### src/rtl/drums_ram_pkg.sv
// Shared constants, end-of-chart marker and fetch FSM state type for the RAM note path.
package drums_ram_pkg;

    localparam int ADDR_W = 23;
    localparam int DATA_W = 16;

    localparam logic [15:0] END_MARKER = 16'hFFFF;

    typedef enum logic [2:0] {
        IDLE,
        WAITQ,
        SETUP,
        NEXT,
        DONE
    } fetch_state_e;

endpackage

### src/rtl/note_fifo.sv
// Small first-word-fall-through FIFO buffering fetched note words for the scheduler.
module note_fifo #(
    parameter int DATA_W     = 16,
    parameter int FIFO_DEPTH = 4
) (
    input  logic              clock,
    input  logic              reset_n,
    input  logic              push,
    input  logic              pop,
    input  logic [DATA_W-1:0] din,
    output logic [DATA_W-1:0] dout,
    output logic              empty,
    output logic              full,
    output logic              has_free
);

    localparam int PTR_W = $clog2(FIFO_DEPTH);
    localparam logic [PTR_W:0] DEPTH_CNT = FIFO_DEPTH[PTR_W:0];

    logic [DATA_W-1:0] mem_q [FIFO_DEPTH];
    logic [DATA_W-1:0] mem_d [FIFO_DEPTH];
    logic [PTR_W-1:0]  wr_ptr_q, wr_ptr_d;
    logic [PTR_W-1:0]  rd_ptr_q, rd_ptr_d;
    logic [PTR_W:0]    count_q, count_d;
    logic              do_push, do_pop;

    always_comb begin
        empty    = (count_q == '0);
        full     = (count_q == DEPTH_CNT);
        has_free = (count_q < DEPTH_CNT);
        do_push  = push && !full;
        do_pop   = pop && !empty;

        mem_d    = mem_q;
        wr_ptr_d = wr_ptr_q;
        rd_ptr_d = rd_ptr_q;
        count_d  = count_q;

        if (do_push) begin
            mem_d[wr_ptr_q] = din;
            wr_ptr_d        = wr_ptr_q + 1'b1;
        end
        if (do_pop) begin
            rd_ptr_d = rd_ptr_q + 1'b1;
        end
        if (do_push && !do_pop) begin
            count_d = count_q + 1'b1;
        end else if (do_pop && !do_push) begin
            count_d = count_q - 1'b1;
        end

        // Gate the head with empty so stale storage never shows after reset.
        dout = empty ? '0 : mem_q[rd_ptr_q];
    end

    always_ff @(posedge clock or negedge reset_n) begin
        if (!reset_n) begin
            wr_ptr_q <= '0;
            rd_ptr_q <= '0;
            count_q  <= '0;
        end else begin
            wr_ptr_q <= wr_ptr_d;
            rd_ptr_q <= rd_ptr_d;
            count_q  <= count_d;
        end
    end

    always_ff @(posedge clock) begin
        mem_q <= mem_d;
    end

endmodule

### src/rtl/ram_note_fetcher.sv
// Walks a note chart in async RAM, honouring access time, and queues words for the scheduler.
// Optional END_MARKER_EN: a fetched 16'hFFFF ends the chart early and is not queued.
module ram_note_fetcher
    import drums_ram_pkg::*;
#(
    parameter int ADDR_W      = drums_ram_pkg::ADDR_W,
    parameter int DATA_W      = drums_ram_pkg::DATA_W,
    parameter int WAIT_CYCLES = 4,
    parameter int FIFO_DEPTH  = 4
) (
    input  logic              clock,
    input  logic              reset_n,
    input  logic              start,
    input  logic [ADDR_W-1:0] base_addr,
    input  logic [ADDR_W-1:0] length_words,
    output logic [ADDR_W-1:0] ram_addr,
    output logic              ram_read_sel,
    input  logic [DATA_W-1:0] ram_rdata,
    output logic [DATA_W-1:0] note_data,
    output logic              note_valid,
    input  logic              note_ready,
    output logic              busy,
    output logic              done
);

    localparam int CNT_W = (WAIT_CYCLES > 1) ? $clog2(WAIT_CYCLES) : 1;
    localparam logic [CNT_W-1:0] WAIT_LOAD = CNT_W'(WAIT_CYCLES - 1);

    fetch_state_e      state_q, state_d;
    logic [ADDR_W-1:0] addr_q, addr_d;
    logic [ADDR_W-1:0] remaining_q, remaining_d;
    logic [ADDR_W-1:0] ram_addr_q, ram_addr_d;
    logic [CNT_W-1:0]  wait_cnt_q, wait_cnt_d;
    logic [DATA_W-1:0] rdata_q, rdata_d;
    logic              done_q, done_d;

    logic              fifo_push;
    logic              fifo_empty;
    logic              fifo_full;
    logic              fifo_free;
    logic              is_marker;

`ifdef END_MARKER_EN
    assign is_marker = (rdata_q == DATA_W'(END_MARKER));
`else
    assign is_marker = 1'b0;
`endif

    always_comb begin
        state_d     = state_q;
        addr_d      = addr_q;
        remaining_d = remaining_q;
        ram_addr_d  = ram_addr_q;
        wait_cnt_d  = wait_cnt_q;
        rdata_d     = rdata_q;
        fifo_push   = 1'b0;

        case (state_q)
            IDLE: begin
                if (start) begin
                    addr_d      = base_addr;
                    remaining_d = length_words;
                    state_d     = (length_words == '0) ? DONE : WAITQ;
                end
            end
            WAITQ: begin
                // Only launch an access when its word is guaranteed a slot.
                if (fifo_free) begin
                    ram_addr_d = addr_q;
                    wait_cnt_d = WAIT_LOAD;
                    state_d    = SETUP;
                end
            end
            SETUP: begin
                if (wait_cnt_q == '0) begin
                    rdata_d = ram_rdata;
                    state_d = NEXT;
                end else begin
                    wait_cnt_d = wait_cnt_q - 1'b1;
                end
            end
            NEXT: begin
                if (is_marker) begin
                    state_d = DONE;
                end else begin
                    // The slot was reserved in WAITQ, so full never blocks this push.
                    fifo_push   = !fifo_full;
                    addr_d      = addr_q + 1'b1;
                    remaining_d = remaining_q - 1'b1;
                    state_d     = (remaining_q == ADDR_W'(1)) ? DONE : WAITQ;
                end
            end
            DONE: begin
                state_d = IDLE;
            end
            default: begin
                state_d = IDLE;
            end
        endcase

        done_d = (state_q == DONE);
    end

    always_ff @(posedge clock or negedge reset_n) begin
        if (!reset_n) begin
            state_q     <= IDLE;
            addr_q      <= '0;
            remaining_q <= '0;
            ram_addr_q  <= '0;
            wait_cnt_q  <= '0;
            rdata_q     <= '0;
            done_q      <= 1'b0;
        end else begin
            state_q     <= state_d;
            addr_q      <= addr_d;
            remaining_q <= remaining_d;
            ram_addr_q  <= ram_addr_d;
            wait_cnt_q  <= wait_cnt_d;
            rdata_q     <= rdata_d;
            done_q      <= done_d;
        end
    end

    note_fifo #(
        .DATA_W    (DATA_W),
        .FIFO_DEPTH(FIFO_DEPTH)
    ) u_note_fifo (
        .clock   (clock),
        .reset_n (reset_n),
        .push    (fifo_push),
        .pop     (note_ready),
        .din     (rdata_q),
        .dout    (note_data),
        .empty   (fifo_empty),
        .full    (fifo_full),
        .has_free(fifo_free)
    );

    assign ram_addr     = ram_addr_q;
    assign ram_read_sel = 1'b1;
    assign note_valid   = !fifo_empty;
    assign busy         = (state_q != IDLE);
    assign done         = done_q;

endmodule

### config.mk
export PLATFORM = asap7
export DESIGN_NAME = ram_note_fetcher
export DESIGN_NICKNAME = d
export VERILOG_FILES = /design/src/rtl/drums_ram_pkg.sv /design/src/rtl/note_fifo.sv /design/src/rtl/ram_note_fetcher.sv
export SDC_FILE = /design/constraint.sdc
export NUM_CORES = 1
export LEC_CHECK = 0
export ABC_CLOCK_PERIOD_IN_PS = 260
export BUFFER_PORTS_ARGS = -buffer_cell BUFx2_ASAP7_75t_R
export CAP_MARGIN = 20
export CORE_MARGIN = 1
export CORE_UTILIZATION = 25
export CORNER = BC
export CTS_CLUSTER_DIAMETER = 15
export DETAILED_ROUTE_END_ITERATION = 10
export PLACE_DENSITY = 0.52
export RECOVER_POWER = 100
export REMOVE_ABC_BUFFERS = 1
export SETUP_SLACK_MARGIN = 2.0
export SKIP_CTS_REPAIR_TIMING = 1
export SLEW_MARGIN = 20
export SYNTH_ARGS = -nofsm -noshare
export SYNTH_HDL_FRONTEND = slang
export SYNTH_HIERARCHICAL = 1
export SYNTH_MINIMUM_KEEP_SIZE = 0
export SYNTH_SLANG_ARGS = --single-unit
### constraint.sdc
# times in ps, capacitances in fF
create_clock -name clock -period 260 [get_ports clock]
set_clock_uncertainty 20 [all_clocks]
set_input_delay 78 -clock clock [delete_from_list [all_inputs] [get_ports clock]]
set_output_delay 78 -clock clock [all_outputs]
set_load 5 [all_outputs]
==> summary.md, run 1 <==
| Metric | Value |
|---|---|
| DR vias/cell | `6.948` |
| Number of global-route vias before repair | `8,407` |
| Worst-path clk slew | `14 ps` |
| Unrepaired setup endpoints after global routing | `yes` |
| Period utilization | `119.0%` |
| Hpwl dp | `2118 um` |
| # DRC | `0` |
| Synth cell types | `45` |
| Cell count after synthesis | `923` |
| Placed cell area | `142.8 sq um` |
| Final setup fails | `18` |
| Critical path type | `register to primary output` |
| DP Worst Slack | `5.972 ps` |
| Io pins | `109` |
| # rows | `82` |
| Status | `finished with violations` |
| Worst skew pair latency | `63 ps` |
| Final hold vios | `0` |
| Fin Setup TNS | `-769.6 ps` |
| Synth warn | `33` |
| Via count | `between 9,000 and 10,000` |
| Slew Limit Fails | `0` |
| Post-route ant nets | `0` |
| Routed len/inst | `~2.3 um` |
| Fraction of layout cells with a size suffix above 1 | `between 30% and 40%` |
| DIE WIDTH | `24.49 um` |
| P_leak | `82.86 nW` |
| Drt total wl | `3073 um` |
| Worst-path fanout max | `10` |
| GRT Resource Usage Total | `roughly 6.2%` |
| Fin area | `155.4 sq um` |
| Global-route wire length before repair | `4599 um` |
| Required @ worst endpoint | `between 150 and 200 ps` |
| Synth Flop Type | `DFFASRHQNx1` |
| Post-route minimum period | `309.3 ps` |
| Critical path launch point type | `register` |
| CTS max path bufs | `2` |
| Actual slew at the worst max-slew pin | `roughly 100 ps` |
| Number of H-tree levels | `4` |
| Synth-to-layout area growth | `22.88%` |
| Tightest Hold Check Type | `input pin to register` |
| Core ar. | `496.2 sq um` |
| Maximum VDD drop | `10.11 mV` |
| Synthesized flop and latch total | `approximately 160` |
| Die H | `24.49 um` |
| Fin util | `31.31%` |
| Iter 0 DRT Violations | `236` |
| Worst R2R Path Depth | `7` |
| Diodes inserted | `0` |
| Fin nets | `about 1,200` |
| I/O Buffers | `~110` |
| CTS sink count | `162` |
| Largest net degree at the start of global routing | `38` |
| Data arrival, critical path | `211 ps` |
| GPL Wtd Cong | `0.5304` |
| Pwr per Cell Area | `~42,000 nW/um^2` |
| Worst Hold Depth | `2` |
| Drt pass-1 iters | `4` |
| Max Cap Viol | `0` |
| Rel. slew slack | `between 60% and 70%` |
| Total CTS buffers | `17` |
| Seq/Total Area, Yosys | `44.14%` |
| Initial Util | `25.48%` |
| Failing checks | `setup timing` |
| Total power draw | `about 0.0065 W` |
| Die area | `599.7 sq um` |
| Fmax | `between 3000 and 4000 MHz` |
| Grt total ovfl | `0` |
| Asr flop ratio synth | `60.49%` |
| Root Buffer | `BUFx8` |
| Mean cell area of the mapped netlist | `0.1370 sq um` |
| Worst setup EP type | `primary output` |
| TritonCTS clock tree | `done` |
| Final WS setup | `-49.33 ps` |
| Mapped cell area | `126.4 sq um` |
registers in the layout, summed over array words and instances, names as in the netlist:
register              count
wait_cnt_q                2
u_note_fifo/mem_q        64
ram_addr                 23
u_note_fifo/rd_ptr_q      2
u_note_fifo/wr_ptr_q      2
u_note_fifo/count_q       3
rdata_q                  16
remaining_q              23
addr_q                   23
state_q                   3
done                      1
synth_stat cells (8+ instances only):
cell type	n	share of area, %
AND2x2	22	1.5
AND3x1	33	2.3
AND4x1	13	1.0
AND5x1	10	0.92
AO21x1	54	3.7
AO21x2	10	0.81
AO221x1	13	1.5
AO32x1	8	0.74
AOI21x1	9	0.83
BUFx2	45	2.6
BUFx3	8	0.55
DFFASRHQNx1	98	29
DFFHQNx1	64	15
INVx1	124	4.3
NAND2x1	106	7.3
NOR2x1	50	3.5
OA211x2	47	4.3
OA21x2	82	6.6
OAI21x1	9	0.83
OR2x2	11	0.76
OR3x1	14	0.97
OR4x1	16	1.3
OR5x1	12	1.1
cell type report:
| cell class | count | area (sq um) |
|---|---|---|
| tie cells | 99 | 4.330 |
| clock buffers | 18 | 5.745 |
| multi-input cells | 573 | 60.17 |
| well taps | 164 | 4.782 |
| repair buffers | 175 | 15.35 |
| fillers | 2253 | 340.8 |
| flip-flops and latches | 162 | 55.81 |
| inverters | 124 | 5.526 |
| clock inverters | 14 | 3.645 |
metrics by stage:
step | hold WS [ps] | instances
final | 7.993 | 1329
after global routing | 2.778 | 1329
after global placement | 18.53 | 1278
after floorplan | 17.07 | 958
after detailed placement | 18.57 | 1278
after CTS | -1.530 | 1310
cell usage in the layout (no fill, tap or decap), types with 13 or more instances in the layout:
cell type    count
NOR2x1          50
OA21x2          82
OA211x2         47
BUFx2          115
AO21x1          54
BUFx16f         16
NAND2x1        103
AND4x1          13
AND2x2          22
DFFHQNx1        64
AND3x1          32
BUFx6f          20
BUFx3           36
AO221x1         13
OR4x1           16
DFFASRHQNx1     98
OR3x1           14
TIEHIx1         99
INVx1          120
worst max-delay path, stage by stage, from the launching register on:
cell	delay [ps]
DFFASRHQNx1	42
BUFx6f	20
BUFx12f	15
NAND2x1	7
OA211x2	26
OA21x2	18
BUFx6f	14
final timing paths:
check,slack [ps],from,endpoint
setup / recovery,-49,u_note_fifo/rd_ptr_q[0],note_data[3]
hold / removal,8,ram_rdata[8],rdata_q[8]
setup reg to reg,3,state_q[0],remaining_q[18]
hold reg to reg,19,remaining_q[7],remaining_q[7]
max in group asynchronous,126,reset_n,rdata_q[6]
min in group asynchronous,12,reset_n,remaining_q[20]
where the power goes:
part           switching (W)  total [W]  internal [W]  leakage [nW]
clock               0.000525    0.00122      0.000698          7.41
sequential          0.000371    0.00205       0.00168          21.3
combinational        0.00164    0.00327       0.00163          54.2
layer usage:
layer / share of wire (%) / routed length [um] / global-route usage, % / vias to the layer above
M7: 0 / 0 / 0 / -
M2: 44 / 1346 / 14.65 / 5217
M5: 2.1 / 66 / 1.834 / 0
M6: 0 / 0 / 0 / 0
M1: - / - / - / 3534
M4: 7.1 / 219 / 2.273 / 58
M3: 47 / 1440 / 11.76 / 425
cells by family after synthesis:
logic type | Yosys count | share of synthesized area, %
XOR/XNOR | 6 | 0.7611
buffers and inverters | 186 | 8.429
flip-flops | 162 | 44.14
AO/OA/AOI/OAI | 264 | 24.01
other | 2 | 0.06919
AND/OR/NAND/NOR | 303 | 22.59
No activity file was read; power rests on OpenSTA's default activity.
==> run 2, diff against run 1 <==
--- a/config.mk
+++ b/config.mk
@@ -5,7 +5,7 @@
 export SDC_FILE = /design/constraint.sdc
 export NUM_CORES = 1
 export LEC_CHECK = 0
-export ABC_CLOCK_PERIOD_IN_PS = 260
+export ABC_CLOCK_PERIOD_IN_PS = 301
 export BUFFER_PORTS_ARGS = -buffer_cell BUFx2_ASAP7_75t_R
 export CAP_MARGIN = 20
 export CORE_MARGIN = 1
@@ -13,7 +13,7 @@
 export CORNER = BC
 export CTS_CLUSTER_DIAMETER = 15
 export DETAILED_ROUTE_END_ITERATION = 10
-export PLACE_DENSITY = 0.52
+export PLACE_DENSITY = 0.51
 export RECOVER_POWER = 100
 export REMOVE_ABC_BUFFERS = 1
 export SETUP_SLACK_MARGIN = 2.0
==> constraint.sdc (replaced) <==
# times in ps, capacitances in fF
create_clock -name clock -period 301 [get_ports clock]
set_clock_uncertainty 20 [all_clocks]
set_input_delay 45.15 -clock clock [delete_from_list [all_inputs] [get_ports clock]]
set_output_delay 45.15 -clock clock [all_outputs]
set_load 5 [all_outputs]
==> run 2 against run 1 <==
The flow finishes with violations (capacitance limit, slew limit). Clock power shrank 16%. Cell area up 1.5%. Clock-buffer cell count grew 3. Worst setup slack gained 62 ps. Core utilization up 0.46 points. Sequential power fell by 12%. Highest routed layer unchanged. Critical endpoint is now note_data[9]. Sequential cell count stayed put. Non-clock buffer count rose by 89.
==> summary.md, run 2 (synthesis results as in run 1) <==
| Metric | Value |
|---|---|
| Status | `finished with violations` |
| Failing checks | `capacitance limit, slew limit` |
| Worst path top cell family by delay | `buffers and inverters` |
| # DRC | `0` |
| Most common cell after layout, fill and taps aside | `BUFx2` |
| Worst-path clk slew | `around 11 ps` |
| Fraction of layout cells with a size suffix above 1 | `39.47%` |
| DIE WIDTH | `24.49 um` |
| Actual slew at the worst max-slew pin | `382.9 ps` |
| Pwr per Cell Area | `34,410 nW/um^2` |
| Hold Slack | `between 1.5 and 2 ps` |
| Hpwl dp | `1991 um` |
| Filler cells | `~2,300` |
| Critical path launch point type | `register` |
| Reg power frac | `33.2%` |
| Routed len/inst | `between 2 and 2.5 um` |
| Final hold vios | `0` |
| Slew Limit Fails | `96` |
| DR vias/cell | `about 6.7` |
| Die area | `599.7 sq um` |
| TritonCTS clock tree | `done` |
| Total CTS buffers | `17` |
| Maximum VDD drop | `7.089 mV` |
| Die H | `24.49 um` |
| M3 Usage GRT | `11.40%` |
| GPL Wtd Cong | `0.5097` |
| GRT Resource Usage Total | `6.126%` |
| Synth-to-layout area growth | `24.70%` |
| M2 Use GR | `~15%` |
| CTS sink count | `162` |
| Worst-path fanout max | `43` |
| Worst skew pair latency | `65 ps` |
| Slowest cell on crit path | `DFFASRHQNx1` |
| GR peak layer | `M2` |
| Grt total ovfl | `0` |
| Critical path type | `register to primary output` |
| Cells along the critical path | `BUFx5 > NAND2x1 > OA211x2 > OA21x2 > BUFx2` |
| Critical Path Max Stage Delay | `42 ps` |
| M3 WL | `1414 um` |
| CTS max path bufs | `2` |
| Buffers and inverters on the worst path | `2` |
| Root Buffer | `BUFx8` |
| Max reg flops | `64` |
| Drt pass-1 iters | `6` |
| Sw power | `0.002088 W` |
| I/O Buffers | `107` |
| Via count | `9,497` |
| Final setup fails | `0` |
| Fin util | `31.78%` |
| Largest net degree at the start of global routing | `96` |
| Number of global-route vias before repair | `approximately 8,100` |
| Clk pwr share | `19.0%` |
| Sw Share | `38.47%` |
| Internal power | `around 0.0033 W` |
| Number of H-tree levels | `4` |
| Data arrival, critical path | `around 220 ps` |
| Fin nets | `1,307` |
| Rel. slew slack | `-19.66%` |
| Diodes inserted | `0` |
| Fmax | `3463 MHz` |
| Largest reg by FF count | `u_note_fifo/mem_q` |
| Most frequent cells in the layout | `BUFx2, INVx1, NAND2x1, TIEHIx1, DFFASRHQNx1` |
| Unrepaired setup endpoints after global routing | `no` |
| GR Util M4 | `2.377%` |
| M4 Wirelength | `222 um` |
| Iter 0 DRT Violations | `245` |
| Tightest Hold Check Type | `input pin to register` |
| Combinational cell fraction of total power | `47.7%` |
| P_leak | `a little over 80 nW` |
| Global-route wire length before repair | `4500 um` |
| Core ar. | `496.2 sq um` |
| Initial Util | `25.48%` |
| Max Cap Viol | `1` |
| Required @ worst endpoint | `236 ps` |
| Worst setup EP type | `primary output` |
| Io pins | `109` |
| Drt total wl | `~3000 um` |
| # rows | `82` |
| Period utilization | `95.92%` |
| Post-route minimum period | `~290 ps` |
| Post-route ant nets | `0` |
| M2 WL | `1308 um` |
==> run 2: cell count changes in the layout (fill, tap and decap cells not counted), sizes merged <==
| cell | change |
|---|---|
| CKINVDC | -6 |
| INV | +3 |
| BUF | +92 |
==> run 2: stage by stage <==
step	total power, W	TNS (ps)	setup WS, ps	cells	instance area, sq um
floorplan	0.003872	-4958	-79.66	958	125.4
CTS	0.005374	0	2.213	1285	148.4
global placement	0.004329	0	53.56	1253	140.4
global route	0.005621	0	4.134	1418	157.7
finish	0.005426	0	12.27	1418	157.7
detailed placement	0.004335	0	49.45	1253	140.4
==> run 2: layout make-up <==
type,count,area (sq um),area share [%]
tie cells,99,4.330,2.746
inverters,124,5.438,3.449
clock inverters,11,1.691,1.073
clock buffers,21,6.284,3.986
well taps,164,4.782,3.033
repair buffers,264,19.52,12.38
flip-flops and latches,162,55.81,35.40
multi-input cells,573,59.81,37.93
==> run 2: power groups by stage <==
| stage | combinational, W | sequential [W] | clock [W] |
|---|---|---|---|
| final | 0.00259 | 0.00180 | 0.00103 |
| after global placement | 0.00251 | 0.00182 | 0 |
| after detailed placement | 0.00252 | 0.00182 | 0 |
| after CTS | 0.00252 | 0.00180 | 0.00105 |
| after global routing | 0.00271 | 0.00183 | 0.00108 |
| after floorplan | 0.00200 | 0.00187 | 0 |
==> run 2: worst register-to-register path, stage delays in order (launching register included) <==
cell	delay, ps
DFFASRHQNx1	42
BUFx2	33
AND4x1	38
BUFx2	71
OR2x2	35
AO31x2	17
OA211x2	19
==> run 2: worst paths after layout <==
check / end / slack, ps / cells after the start / startpoint
min reg2reg: remaining_q[7] / 20 / 1 / remaining_q[7]
min: rdata_q[15] / 2 / 4 / ram_rdata[15]
max: note_data[9] / 12 / 5 / u_note_fifo/rd_ptr_q[0]
min in group asynchronous: remaining_q[16] / 12 / 6 / reset_n
max in group asynchronous: ram_addr[22] / 90 / 5 / reset_n
max reg2reg: addr_q[16] / 14 / 6 / state_q[1]
==> run 2: metal layers <==
layer | up-vias | part of all wire [%]
M7 | - | 0
M6 | 0 | 0
M5 | 0 | 2.1
M4 | 57 | 7.4
M3 | 412 | 47
M2 | 5316 | 43
M1 | 3712 | -
==> run 3, diff against run 2 <==
--- a/config.mk
+++ b/config.mk
@@ -13,6 +13,7 @@
 export CORNER = BC
 export CTS_CLUSTER_DIAMETER = 15
 export DETAILED_ROUTE_END_ITERATION = 10
+export HOLD_SLACK_MARGIN = 8.0
 export PLACE_DENSITY = 0.51
 export RECOVER_POWER = 100
 export REMOVE_ABC_BUFFERS = 1
==> run 3 against run 2 <==
The run still ends with capacitance limit, slew limit unresolved. Global-route usage is the same. Critical path depth is the same. Sequential cell count is the same. Combinational power grew 3%. First-iteration DRC count shrank 3.7%. Die area is the same. Critical path type unchanged. Cell count grew 3.9%. Register-to-register slack gained 3 ps. Via count grew 2.3%. Clock power is essentially flat. Maximum frequency grew 0.38%.
==> summary.md, run 3 (synthesis results as in run 1) <==
| Metric | Value |
|---|---|
| Status | `finished with violations` |
| Failing checks | `capacitance limit, slew limit` |
| DP Worst Slack | `~49 ps` |
| Core ar. | `496.2 sq um` |
| Most frequent cells in the layout | `BUFx2, INVx1, NAND2x1, TIEHIx1, DFFASRHQNx1` |
| Fin cells | `1,473` |
| Pwr per Cell Area | `34,050 nW/um^2` |
| I/O Buffers | `107` |
| Drt total wl | `3033 um` |
| GRT Resource Usage Total | `under 10%` |
| CP startpoint | `u_note_fifo/rd_ptr_q[0]` |
| DP Cell Count | `1,253` |
| Post-route minimum period | `287.6 ps` |
| Maximum VDD drop | `7.077 mV` |
| Worst-path fanout max | `43` |
| Post-route ant nets | `0` |
| Initial Util | `25.48%` |
| GPL Wtd Cong | `0.5097` |
| Worst R2R End | `addr_q[19]` |
| CTS sink count | `162` |
| P_leak | `85.06 nW` |
| Largest reg by FF count | `u_note_fifo/mem_q` |
| Critical R2R Launch | `state_q[1]` |
| # DRC | `0` |
| Max reg flops | `64` |
| Fin nets | `1,362` |
| Actual slew at the worst max-slew pin | `~380 ps` |
| Worst-path clk slew | `11 ps` |
| Via count | `9,720` |
| Worst Hold Depth | `4` |
| Worst setup EP type | `primary output` |
| Fmax | `3476 MHz` |
| Root Buffer | `BUFx8` |
| Critical path type | `register to primary output` |
| Period utilization | `95.56%` |
| TritonCTS clock tree | `done` |
| Die H | `~24 um` |
| DIE WIDTH | `24.49 um` |
| Data arrival, critical path | `roughly 220 ps` |
| Hpwl dp | `1991 um` |
| Worst Setup EP | `note_data[9]` |
| Required @ worst endpoint | `236 ps` |
| Largest net degree at the start of global routing | `96` |
| Critical path launch point type | `register` |
| Unrepaired setup endpoints after global routing | `no` |
| # rows | `82` |
| Tightest Hold Check Type | `input pin to register` |
| Worst R2R Path Depth | `7` |
| Diodes inserted | `0` |
| Slew Limit Fails | `96` |
| Rel. slew slack | `-19.16%` |
| Final hold vios | `0` |
| Die area | `599.7 sq um` |
| Fin util | `32.59%` |
| Fraction of layout cells with a size suffix above 1 | `a little over two fifths` |
| Final setup fails | `0` |
| Iter 0 DRT Violations | `236` |
| Grt total ovfl | `0` |
| DR vias/cell | `6.599` |
| Most common cell after layout, fill and taps aside | `BUFx2` |
| Synth-to-layout area growth | `27.91%` |
| Reg2reg setup slack | `~16 ps` |
| Worst skew pair latency | `65 ps` |
| Routed len/inst | `2.059 um` |
| Max Cap Viol | `1` |
| CTS max path bufs | `2` |
| Number of global-route vias before repair | `8,055` |
| Drt pass-1 iters | `4` |
| Total CTS buffers | `17` |
| Number of H-tree levels | `4` |
| Global-route wire length before repair | `4500 um` |
| Io pins | `~110` |
| Final WS setup | `13.35 ps` |
[run 3: cell count changes in the layout (fill, tap and decap cells not counted), sizes merged]
cell  delta
BUF     +55
[run 3: worst max-delay path, cell delays in order (launching register included)]
cell         delay (ps)
DFFASRHQNx1          42
BUFx5                33
NAND2x1               9
OA211x2              27
OA21x2               19
BUFx2                20
[run 3: how the worst min path moves through the flow]
| stage | startpoint | to |
|---|---|---|
| after CTS | reset_n | remaining_q[16] |
| after floorplan | reset_n | addr_q[0] |
| final | note_ready | u_note_fifo/count_q[2] |
| after global routing | base_addr[8] | addr_q[8] |
| after detailed placement | remaining_q[7] | remaining_q[7] |
| after global placement | remaining_q[7] | remaining_q[7] |
[run 3: cell type report]
class | instances | area (sq um)
Clock buffer | 21 | 6.284
Clock inverter | 11 | 1.691
Fill cell | 2333 | 334.4
Inverter | 124 | 5.438
Multi-Input combinational cell | 573 | 59.79
Sequential cell | 162 | 55.81
Tap cell | 164 | 4.782
Tie cell | 99 | 4.330
Timing Repair Buffer | 319 | 23.59
[run 3: report_power, final]
part / internal, W / total (W) / switching (W)
combinational: 0.00131 / 0.00267 / 0.00136
clock: 0.000630 / 0.00103 / 0.000404
sequential: 0.00145 / 0.00180 / 0.000349
total: 0.00340 / 0.00551 / 0.00211
[run 3: per-layer routing]
| metal | GRT usage (%) | share of wire, % | vias to the layer above | wire (um) |
|---|---|---|---|---|
| M4 | 2.377 | 6.8 | 60 | 205 |
| M5 | 1.690 | 2.0 | 0 | 61 |
| M1 | - | - | 3822 | - |
| M2 | 14.64 | 44 | 5458 | 1323 |
| M3 | 11.40 | 48 | 380 | 1443 |
| M7 | 0 | 0 | - | 0 |
| M6 | 0 | 0 | 0 | 0 |
[run 3: stage by stage]
stage	total power (W)	setup TNS, ps	instance area, sq um	hold slack [ps]
after floorplan	0.003872	-4958	125.4	8.247
after global placement	0.004329	0	140.4	18.59
after detailed placement	0.004335	0	140.4	18.96
after CTS	0.005374	0	148.4	-49.05
after global routing	0.005705	0	161.7	8.459
final	0.005507	0	161.7	11.44
